==> src/rtl/ram_boot_ctrl.sv <==
// ram_boot_ctrl: clears a shared RAM, loads it from a byte loader, then hands it to the CPU
module ram_boot_ctrl #(
  parameter int AW = 8,
  parameter int DW = 8
) (
  input  logic          clk,
  input  logic          rst,
  input  logic          ld_valid,
  input  logic [DW-1:0] ld_data,
  input  logic          ld_last,
  output logic          ld_ready,
  input  logic          reload,
  input  logic [AW-1:0] cpu_addr,
  input  logic [DW-1:0] cpu_wdata,
  input  logic          cpu_we,
  output logic [AW-1:0] mem_addr,
  output logic [DW-1:0] mem_wdata,
  output logic          mem_we,
  output logic          cpu_rst,
  output logic [1:0]    state,
  output logic [AW:0]   ld_count
);
  typedef enum logic [1:0] {CLEAR = 2'd0, LOAD = 2'd1, RUN = 2'd2} state_t;
  state_t st, st_n;
  logic [AW-1:0] cnt, cnt_n;
  logic [AW:0] ldc_n;
  logic is_ld, is_rn, is_cl, acc, last;
  assign is_ld = st == LOAD;
  assign is_rn = st == RUN;
  assign is_cl = !is_ld && !is_rn;
  assign acc = is_ld && ld_valid;
  assign last = &cnt;
  assign state = st;
  assign ld_ready = is_ld;
  assign cpu_rst = !is_rn;
  assign mem_we = is_cl || acc || (is_rn && cpu_we);
  assign mem_addr = is_rn ? cpu_addr : cnt;
  assign mem_wdata = is_rn ? cpu_wdata : acc ? ld_data : '0;
  always_comb begin
    st_n = st;
    cnt_n = cnt;
    ldc_n = ld_count;
    if (is_cl) begin
      cnt_n = cnt + 1'b1;
      st_n = last ? LOAD : CLEAR;
    end else if (acc) begin
      cnt_n = cnt + 1'b1;
      ldc_n = ld_count + 1'b1;
      st_n = (ld_last || last) ? RUN : LOAD;
    end else if (is_rn && reload) begin
      st_n = CLEAR;
      cnt_n = '0;
      ldc_n = '0;
    end
  end
  always_ff @(posedge clk) begin
    if (rst) begin
      st <= CLEAR;
      cnt <= '0;
      ld_count <= '0;
    end else begin
      st <= st_n;
      cnt <= cnt_n;
      ld_count <= ldc_n;
    end
  end
endmodule
==> config.mk <==
export PLATFORM = ihp-sg13g2
export DESIGN_NAME = ram_boot_ctrl
export DESIGN_NICKNAME = d
export VERILOG_FILES = /design/src/rtl/ram_boot_ctrl.sv
export SDC_FILE = /design/constraint.sdc
export NUM_CORES = 1
export LEC_CHECK = 0
export BUFFER_PORTS_ARGS = -buffer_cell sg13g2_buf_2
export CAP_MARGIN = 10
export CORE_UTILIZATION = 35
export DETAILED_ROUTE_END_ITERATION = 12
export PLACE_DENSITY = 0.64
export SLEW_MARGIN = 20
export SYNTH_ARGS = -nofsm -noshare
export SYNTH_HDL_FRONTEND = slang
export SYNTH_SLANG_ARGS = --single-unit
==> constraint.sdc <==
create_clock -name clk -period 1.03 [get_ports clk]
set_input_delay 0.1545 -clock clk [delete_from_list [all_inputs] [get_ports clk]]
set_output_delay 0.1545 -clock clk [all_outputs]
set_load 0.02 [all_outputs]
==> reports/metrics.yaml, run 1 <==
synth:
  yosysTopAreaCell: "dfrbpq_1"
  ys_seq_elements: 19
  seq_area_frac_synth_pct: 38.5
  synthXorXnorAreaFrac_pct: 1.80
  synthSimpleGateAreaFrac_pct: 29.8
  synthTopCellsByArea: "dfrbpq_1 (38%), a22oi_1 (5.4%), o21ai_1 (5.3%), a21oi_1 (4.9%), mux2_1 (4.5%)"
  synth-compound-area-share_pct: 16.6
  synthCells: 168
  synthFlopType: "dfrbpq_1"
  syn_avg_cell_area_sq_um: 14.4
  synth_top_area_share_pct: 38.5
  yosysWarnings: 1
  synth.most_common_cell: "dfrbpq_1"
  synth_area_sq_mm: 0.00242
  synth_common_cells: "dfrbpq_1 (19), inv_1 (17), nand2_1 (14), o21ai_1 (14), a21oi_1 (13)"
  synthMuxAreaShare_pct: 4.50
  ys_types: 33
  synth_comb_area_leader: "simple AND/OR/NAND/NOR gates"
cts:
  cts_tree: "done"
  root_buffer: "buf_4"
  cts_made_buffers: 5
  ctsHoldBuffers: 0
  cts_buffer_depth: 2
  clk_pin_slew_ns: 0.04
  cts.htree.levels: 2
  cts_sinks: 19
  clk_latency_ns: 0.19
die:
  coreArea_sq_mm: 0.00655
  ios: 60
  die-area_sq_mm: 0.0140
  initial_core_util_pct: 36.9
  die_h_um: 118
  die_w_um: 118
  num_rows: 21
  well_tap_count: 0
timing:
  min_period_ns: 1.11
  drv_slew: 0
  setup_tns_ns: -1.20
  fin_skew_ns: 0.00595
  rsz0062_at_grt: "yes"
  hold_viol: 0
  setup_viol: 24
  max_freq_mhz: 905
  drv_fanout: 0
  worst_pin_slew_ns: 0.179
  whs_ns: 0.136
  fin_ws_ns: -0.0753
  layout_worst_path_cycle_share_pct: 107
  max_slew_margin_pct: 92.9
status:
  violations: "negative setup slack"
  status: "finished with violations"
placed_design:
  dpl.cell_count: 254
  hpwl_um: 4580
  dp_slack_ns: -0.0208
  place.gp.congestion: 0.591
  numPortBuffers: 59
  dpl-instance-area_sq_mm: 0.00315
critical_path:
  critPathMaxStageDelay_ns: 0.20
  critical_path_class: "reg2out"
  critPathLaunchType: "flip-flop"
  cp_data_required_time_ns: 0.88
  cp.arrival_ns: 0.95
  slowest_stage: "dfrbpq_2"
  worstPathMaxFanout: 8
  cp_common_cell: "buf_8"
  worstPathCellList: "nor2b_2 > and2_2 > buf_8 > a22oi_1 > inv_1 > buf_8"
  crit_path_end_kind: "output pin"
global_routing:
  grt_overflow: 0
  antenna_found_initial: 0
  grt_pass1_vias: 1557
  grt_pass1_wl_um: 9500
  grt.total_usage_pct: 6.10
  grt_max_degree: 9
drt:
  drc: 0
  vias_per_cell: 5.33
  via_count: 1491
  dr.pass1.iters: 4
  wl_um: 6040
  avgRoutedWirePerCell_um: 21.6
  detail-route-antenna-nets: 0
  first_iter_violations: 113
pwr:
  p_leak_uw: 0.204
  ir_worst_vdd_mv: 3.75
  power.density_mw_per_mm2: 423
flow_run:
  maxCapViolCount: 0
cells_and_area:
  antennaDiodeCount: 0
  design_area_sq_mm: 0.00363
  layout.nets: 309
  drive_gt1_share_pct: 34.3
  area_delta_synth_final_pct: 50.1
  fin_cells: 280
worst_hold_path:
  min_path_type: "in2reg"
metrics by stage:
step                      total power, uW  utilization, %
after detailed placement             1170            48.1
after global routing                 1590            55.4
after global placement               1170            48.1
after floorplan                      1110               -
final                                1540            55.4
after CTS                            1540            52.9
worst max-delay path: cells and delay by family (launching register included):
kind            cells  cell delay (ns)
compound gates      1             0.06
flops               1             0.20
buf+inv             3             0.24
simple gates        2             0.27
sequential cells by signal, indices dropped and copies added (netlist names):
| name | count |
|---|---|
| ld_count | 9 |
| cnt | 8 |
| state | 2 |
layout by cell type (no fill, tap or decap), drive strengths merged, types with 5 or more instances in the layout:
master  count
a22oi      12
buf       101
nand3b      5
nand3       9
dfrbpq     19
inv        18
mux2        6
nand4       5
a21oi      13
nor2       13
and3        5
o21ai      14
tiehi      19
or2         5
nand2      14
routing by layer:
| metal | track usage (%) | share of wire (%) | wire length, um |
|---|---|---|---|
| Metal3 | 9.81 | 46 | 2780 |
| Metal5 | 0 | 0 | 0 |
| Metal2 | 15.3 | 51 | 3090 |
| Metal4 | 0 | 2.9 | 178 |
path summary, 6_finish.rpt:
| kind | from | slack (ns) | depth (start not counted) | endpoint |
|---|---|---|---|---|
| setup / recovery | state[0] | -0.08 | 6 | mem_wdata[3] |
| hold / removal | rst | 0.14 | 2 | cnt[0] |
| setup reg to reg | state[1] | -0.04 | 7 | cnt[6] |
| hold reg to reg | ld_count[5] | 0.34 | 2 | ld_count[5] |
layout make-up:
type                       count  area [sq um]
timing repair buffer          94          1050
tie                           19           138
inverter                      17          92.5
multi-input combinational    123          1330
clock inverter                 1          5.44
clock buffer                   7          87.1
fill                         390          2920
sequential                    19           934
where the power goes:
part / internal, uW / total [uW] / switching (uW)
Combinational: 63.5 / 130 / 66.5
Sequential: 1020 / 1030 / 11.4
Clock: 203 / 377 / 174
Total: 1280 / 1540 / 252
repair_timing:
action	4_1_cts	5_1_grt
setup buffers	12	7
resized for setup	10	16
endpoints found under the setup margin	27	35
pin swaps	7	17
kinds of logic (layout without fill, tap and decap cells):
| group | Yosys count | after routing |
|---|---|---|
| and+or+nand+nor | 73 | 73 |
| AOI/OAI and AO/OA | 41 | 41 |
| buffers and inverters | 25 | 119 |
| DFF | 19 | 19 |
| muxes | 6 | 6 |
| xor gates and xnor gates | 3 | 3 |
| other | 1 | 19 |
(Power assumes the default switching activity.)
==> run 2, diff against run 1 <==
--- a/config.mk
+++ b/config.mk
@@ -6,10 +6,10 @@
 export NUM_CORES = 1
 export LEC_CHECK = 0
 export BUFFER_PORTS_ARGS = -buffer_cell sg13g2_buf_2
-export CAP_MARGIN = 10
 export CORE_UTILIZATION = 35
 export DETAILED_ROUTE_END_ITERATION = 12
 export PLACE_DENSITY = 0.64
+export RECOVER_POWER = 50
 export SLEW_MARGIN = 20
 export SYNTH_ARGS = -nofsm -noshare
 export SYNTH_HDL_FRONTEND = slang
==> run 2 against run 1 <==
  * The flow still finishes with violations (negative setup slack)
  * Die area is the same
  * Utilization shrank 0.25 points
  * Cell count is the same
  * First-iteration DRC count shrank 34%
  * Critical path type unchanged
  * Largest cell class unchanged
==> reports/metrics.yaml, run 2 (synthesis gave the netlist of run 1 again) <==
global_routing:
  grt.total_usage_pct: 6.10  # unchanged
  grt_max_degree: 9  # unchanged
  antenna_found_initial: 0  # unchanged
  use_metal3_pct: 9.81  # unchanged
  gr-max-usage-layer: "Metal2"  # unchanged
  grt_pass1_vias: 1557  # unchanged
  grt_use_metal2_pct: 15.3  # unchanged
  grt_overflow: 0  # unchanged
  grt_pass1_wl_um: 9500  # unchanged
  metal4_usage_pct: 0  # unchanged
pwr:
  sequentialPowerShare_pct: 67.0  # about the same
  swShare_pct: 16.4  # about the same
  power_switching_uw: 252  # about the same
  p_clk_share_pct: 24.5  # was 24.6%
  p_leak_uw: 0.204  # about the same
  internal_power_uw: 1280  # about the same
  ir_worst_vdd_mv: 3.75  # about the same
  power.density_mw_per_mm2: 425  # was 423 mW/mm^2
  comb_power_share_pct: 8.5  # about the same
  total_power_uw: 1540  # about the same
timing:
  max_slew_margin_pct: 92.9  # about the same
  drv_fanout: 0  # unchanged
  hold_viol: 0  # unchanged
  rsz0062_at_grt: "yes"  # unchanged
  max_freq_mhz: 905  # about the same
  min_period_ns: 1.11  # about the same
  drv_slew: 0  # unchanged
  worst_pin_slew_ns: 0.179  # about the same
  fin_ws_ns: -0.0752  # was -0.0753 ns
  fin_skew_ns: 0.00582  # was 0.00595 ns
  layout_worst_path_cycle_share_pct: 107  # about the same
  setup_viol: 24  # unchanged
drt:
  first_iter_violations: 75  # was 113
  wl_um: 6030  # was 6040 um
  dr.pass1.iters: 4  # unchanged
  drc: 0  # unchanged
  detail-route-antenna-nets: 0  # unchanged
  avgRoutedWirePerCell_um: 21.5  # was 21.6 um
  vias_per_cell: 5.37  # was 5.33
  via_count: 1503  # was 1491
critical_path:
  worstPathCellList: "nor2b_2 > and2_2 > buf_8 > a22oi_1 > inv_1 > buf_8"  # unchanged
  cp.arrival_ns: 0.95  # about the same
  critical_path_class: "reg2out"  # unchanged
  crit_family: "simple AND/OR/NAND/NOR gates"  # unchanged
  critPathLaunchType: "flip-flop"  # unchanged
  worstPathMaxFanout: 8  # unchanged
  cp_common_cell: "buf_8"  # unchanged
  critPathBufInv: 3  # unchanged
  cp_data_required_time_ns: 0.88  # about the same
  critPathMaxStageDelay_ns: 0.20  # about the same
  slowest_stage: "dfrbpq_2"  # unchanged
  crit_path_end_kind: "output pin"  # unchanged
cts:
  cts_made_buffers: 5  # unchanged
  cts.htree.levels: 2  # unchanged
  cts_tree: "done"  # unchanged
  cts_sinks: 19  # unchanged
  clk_pin_slew_ns: 0.04  # about the same
  root_buffer: "buf_4"  # unchanged
  cts_buffer_depth: 2  # unchanged
  clk_latency_ns: 0.19  # about the same
die:
  initial_core_util_pct: 36.9  # unchanged
  ios: 60  # unchanged
  coreArea_sq_mm: 0.00655  # unchanged
  well_tap_count: 0  # unchanged
  die_w_um: 118  # unchanged
  die-area_sq_mm: 0.0140  # unchanged
  num_rows: 21  # unchanged
  die_h_um: 118  # unchanged
cells_and_area:
  layout.nets: 309  # unchanged
  fin_util_pct: 55.1  # was 55.4%
  antennaDiodeCount: 0  # unchanged
  design_area_sq_mm: 0.00361  # was 0.00363 sq mm
  largest_reg_flops: 9  # unchanged
  area_delta_synth_final_pct: 49.4  # was 50.1%
  drive_gt1_share_pct: 31.1  # was 34.3%
  top_register: "ld_count"  # unchanged
  final_cell_mix: "buf_2 (48), buf_1 (33), tiehi (19)"  # was buf_2 (57), buf_1 (24), tiehi (19)
  mostFrequentLayoutCell: "buf_2"  # unchanged
worst_hold_path:
  min_path_type: "in2reg"  # unchanged
placed_design:
  dpl-instance-area_sq_mm: 0.00315  # unchanged
  hpwl_um: 4580  # unchanged
  numPortBuffers: 59  # unchanged
  place.gp.congestion: 0.591  # unchanged
flow_run:
  maxCapViolCount: 0  # unchanged
status:
  violations: "negative setup slack"  # unchanged
  status: "finished with violations"  # unchanged
[run 2: path summary, 6_finish.rpt]
| kind | slack [ns] | startpoint | endpoint | cells past startpoint |
|---|---|---|---|---|
| max | -0.08 | state[0] | mem_wdata[3] | 6 |
| min | 0.14 | rst | cnt[0] | 2 |
| max reg2reg | -0.04 | state[1] | cnt[6] | 7 |
| min reg2reg | 0.33 | ld_count[5] | ld_count[5] | 2 |
[run 2: metal layers]
| metal | vias up | share of wire (%) | routed length [um] |
|---|---|---|---|
| Metal1 | 811 | - | - |
| Metal2 | 650 | 51 | 3100 |
| Metal3 | 38 | 46 | 2750 |
| Metal4 | 4 | 2.8 | 171 |
| Metal5 | - | 0.17 | 10 |
[run 2: final cells by class]
| class | instances | area [sq um] |
|---|---|---|
| Sequential cell | 19 | 934 |
| Clock buffer | 7 | 87.1 |
| Inverter | 17 | 92.5 |
| Clock inverter | 1 | 5.44 |
| Multi-Input combinational cell | 123 | 1330 |
| Timing Repair Buffer | 94 | 1030 |
| Tie cell | 19 | 138 |
| Fill cell | 395 | 2940 |
[run 2: power groups by stage]
stage	clock (uW)	sequential [uW]	combinational, uW
global route	418	1030	144
floorplan	0	1040	68.4
global placement	0	1040	125
finish	377	1030	130
detailed placement	0	1040	126
CTS	385	1030	127
[run 2: through the flow]
step | setup WS, ns | std cells | hold WS (ns) | setup TNS, ns
finish | -0.0752 | 280 | 0.136 | -1.20
global route | -0.139 | 280 | 0.140 | -2.98
CTS | -0.0762 | 274 | 0.132 | -1.11
detailed placement | -0.0208 | 254 | 0.326 | -0.0555
global placement | 0.0159 | 254 | 0.323 | 0
floorplan | -0.00281 | 186 | 0.290 | -0.0112
[run 2: what timing repair did]
action	in CTS	in global routing
hold buffers	0	0
pin swaps	7	17
setup buffers	12	7
hold endpoints to repair	0	0
setup endpoints to repair	27	35
resized for setup	10	16
==> run 3, diff against run 2 <==
--- a/config.mk
+++ b/config.mk
@@ -6,9 +6,12 @@
 export NUM_CORES = 1
 export LEC_CHECK = 0
 export BUFFER_PORTS_ARGS = -buffer_cell sg13g2_buf_2
+export CELL_PAD_IN_SITES_DETAIL_PLACEMENT = 1
+export CELL_PAD_IN_SITES_GLOBAL_PLACEMENT = 1
 export CORE_UTILIZATION = 35
+export CTS_CLUSTER_SIZE = 8
 export DETAILED_ROUTE_END_ITERATION = 12
-export PLACE_DENSITY = 0.64
+export PLACE_DENSITY = 0.81
 export RECOVER_POWER = 50
 export SLEW_MARGIN = 20
 export SYNTH_ARGS = -nofsm -noshare
==> run 3 against run 2 <==
  * The flow still finishes with violations (negative setup slack)
  * Critical endpoint is now mem_wdata[6]
  * Count of clock-buffer cells in the layout stayed put
  * Worst setup slack lost 0.065 ns
  * Fmax shrank 5.6%
  * Cell count up 3.9%
  * Die area stayed put
==> reports/metrics.yaml, run 3 (synthesis gave the netlist of run 1 again) <==
status:
  status: "finished with violations"  # unchanged
  violations: "negative setup slack"  # unchanged
critical_path:
  rr_worst_depth: 8  # was 7
  critPathLaunchType: "flip-flop"  # unchanged
  reg2reg_to: "ld_count[6]"  # was cnt[6]
  critical_path_class: "reg2out"  # unchanged
  cp_data_required_time_ns: 0.88  # about the same
  cp.arrival_ns: 1.02  # was 0.95 ns
  reg2reg_slack_ns: -0.05  # was -0.04 ns
  worstPathMaxFanout: 8  # unchanged
  crit_path_end_kind: "output pin"  # unchanged
  r2r_start: "state[1]"  # unchanged
cts:
  cts_sinks: 19  # unchanged
  cts_buffer_depth: 2  # unchanged
  cts.htree.levels: 2  # unchanged
  root_buffer: "buf_4"  # unchanged
  clk_pin_slew_ns: 0.05  # was 0.04 ns
  cts_tree: "done"  # unchanged
  cts_made_buffers: 5  # unchanged
  clk_latency_ns: 0.20  # was 0.19 ns
  ctsHoldBuffers: 0  # unchanged
pwr:
  p_clk_share_pct: 25.6  # was 24.5%
  sequentialPowerShare_pct: 65.4  # was 67.0%
  swShare_pct: 18.6  # was 16.4%
  p_leak_uw: 0.168  # was 0.204 uW
  power_switching_uw: 293  # was 252 uW
  comb_power_share_pct: 9.0  # was 8.5%
  internal_power_uw: 1290  # was 1280 uW
  power.density_mw_per_mm2: 424  # was 425 mW/mm^2
  ir_worst_vdd_mv: 3.54  # was 3.75 mV
drt:
  routed.top_layer: "Metal4"  # was Metal5
  dr.pass1.iters: 4  # unchanged
  wl_um: 7600  # was 6030 um
  drc: 0  # unchanged
  first_iter_violations: 97  # was 75
  detail-route-antenna-nets: 0  # unchanged
  metal4_length_um: 174  # was 171 um
  avgRoutedWirePerCell_um: 26.1  # was 21.5 um
  vias_per_cell: 5.54  # was 5.37
  wl_metal2_um: 4130  # was 3100 um
  wl_metal3_um: 3290  # was 2750 um
  via_count: 1612  # was 1503
timing:
  hold_viol: 0  # unchanged
  max_slew_margin_pct: 93.1  # was 92.9%
  worst_pin_slew_ns: 0.173  # was 0.179 ns
  setup_viol: 29  # was 24
  drv_fanout: 0  # unchanged
  max_freq_mhz: 854  # was 905 MHz
  min_period_ns: 1.17  # was 1.11 ns
  fin_ws_ns: -0.141  # was -0.0752 ns
  setup_tns_ns: -2.17  # was -1.20 ns
  rsz0062_at_grt: "yes"  # unchanged
  layout_worst_path_cycle_share_pct: 114  # was 107%
  drv_slew: 0  # unchanged
  fin_skew_ns: 0.0136  # was 0.00582 ns
global_routing:
  grt_pass1_wl_um: 10600  # was 9500 um
  grt_overflow: 0  # unchanged
  grt_pass1_vias: 1627  # was 1557
  antenna_found_initial: 0  # unchanged
  grt_max_degree: 9  # unchanged
  grt.total_usage_pct: 6.87  # was 6.10%
die:
  die_h_um: 118  # unchanged
  die_w_um: 118  # unchanged
  coreArea_sq_mm: 0.00655  # unchanged
  initial_core_util_pct: 36.9  # unchanged
  ios: 60  # unchanged
  die-area_sq_mm: 0.0140  # unchanged
  well_tap_count: 0  # unchanged
  num_rows: 21  # unchanged
cells_and_area:
  top_register: "ld_count"  # unchanged
  final_cell_mix: "buf_2 (54), buf_1 (39), tiehi (19)"  # was buf_2 (48), buf_1 (33), tiehi (19)
  largest_reg_flops: 9  # unchanged
  layout.nets: 320  # was 309
  drive_gt1_share_pct: 32.0  # was 31.1%
  antennaDiodeCount: 0  # unchanged
  area_delta_synth_final_pct: 53.8  # was 49.4%
  mostFrequentLayoutCell: "buf_2"  # unchanged
worst_hold_path:
  hold_end: "state[0]"  # was cnt[0]
  hold_depth: 4  # was 2
  min_path_type: "in2reg"  # unchanged
  hp-start: "ld_last"  # was rst
placed_design:
  dp_slack_ns: 0.00803  # was -0.0208 ns
  numPortBuffers: 59  # unchanged
  hpwl_um: 5290  # was 4580 um
  place.gp.congestion: 0.581  # was 0.591
flow_run:
  maxCapViolCount: 0  # unchanged
-- run 3: timing repair --
action | 4_1_cts | 5_1_grt
endpoints found under the setup margin | 19 | 36
setup buffers | 11 | 13
gates resized for setup | 8 | 25
pin swaps | 2 | 15
-- run 3: area by class of cell --
type                    count  area, sq um
clock buffers               7         87.1
clock inverters             1         5.44
fillers                   478         2830
inverters                  17         98.0
multi-input cells         123         1320
flip-flops and latches     19          934
tie cells                  19          138
repair buffers            105         1140
-- run 3: metrics by stage --
stage                     utilization [%]  instance area [sq um]  hold WS, ns  instances  total power [uW]
after floorplan                         -                   2560        0.290        186              1110
after CTS                            52.1                   3420        0.194        280              1560
after detailed placement             48.8                   3200        0.322        261              1170
after global routing                 56.8                   3720        0.208        291              1640
after global placement               48.8                   3200        0.315        261              1170
final                                56.8                   3720        0.207        291              1580
-- run 3: power groups by stage --
stage / sequential (uW) / clock (uW) / combinational, uW
detailed placement: 1040 / 0 / 128
global placement: 1040 / 0 / 124
finish: 1030 / 404 / 142
CTS: 1030 / 406 / 130
global route: 1030 / 455 / 157
floorplan: 1040 / 0 / 68.4
-- run 3: routing by layer --
metal / GRT usage (%) / vias to the layer above
Metal1: - / 831
Metal2: 17.4 / 753
Metal3: 10.8 / 28
Metal4: 0.137 / 0
Metal5: 0 / -
-- run 3: worst max path at each step --
stage               startpoint           end  slack, ns  cells past startpoint
global placement      ld_valid   ld_count[5]       0.04                      6
floorplan             state[1]   mem_addr[3]     -0.003                      5
global route          state[1]  mem_wdata[6]      -0.24                      7
CTS                   state[1]   mem_addr[5]       -0.1                      6
detailed placement    state[1]   mem_addr[4]      0.008                      6
finish                state[1]  mem_wdata[6]      -0.14                      7
-- run 3: critical path: stages (launching register included) --
cell and delay, ns:
dfrbpq_2 0.20, buf_1 0.09, nor2b_2 0.09, and2_2 0.14
buf_8 0.08, a22oi_1 0.06, inv_1 0.07, buf_8 0.09
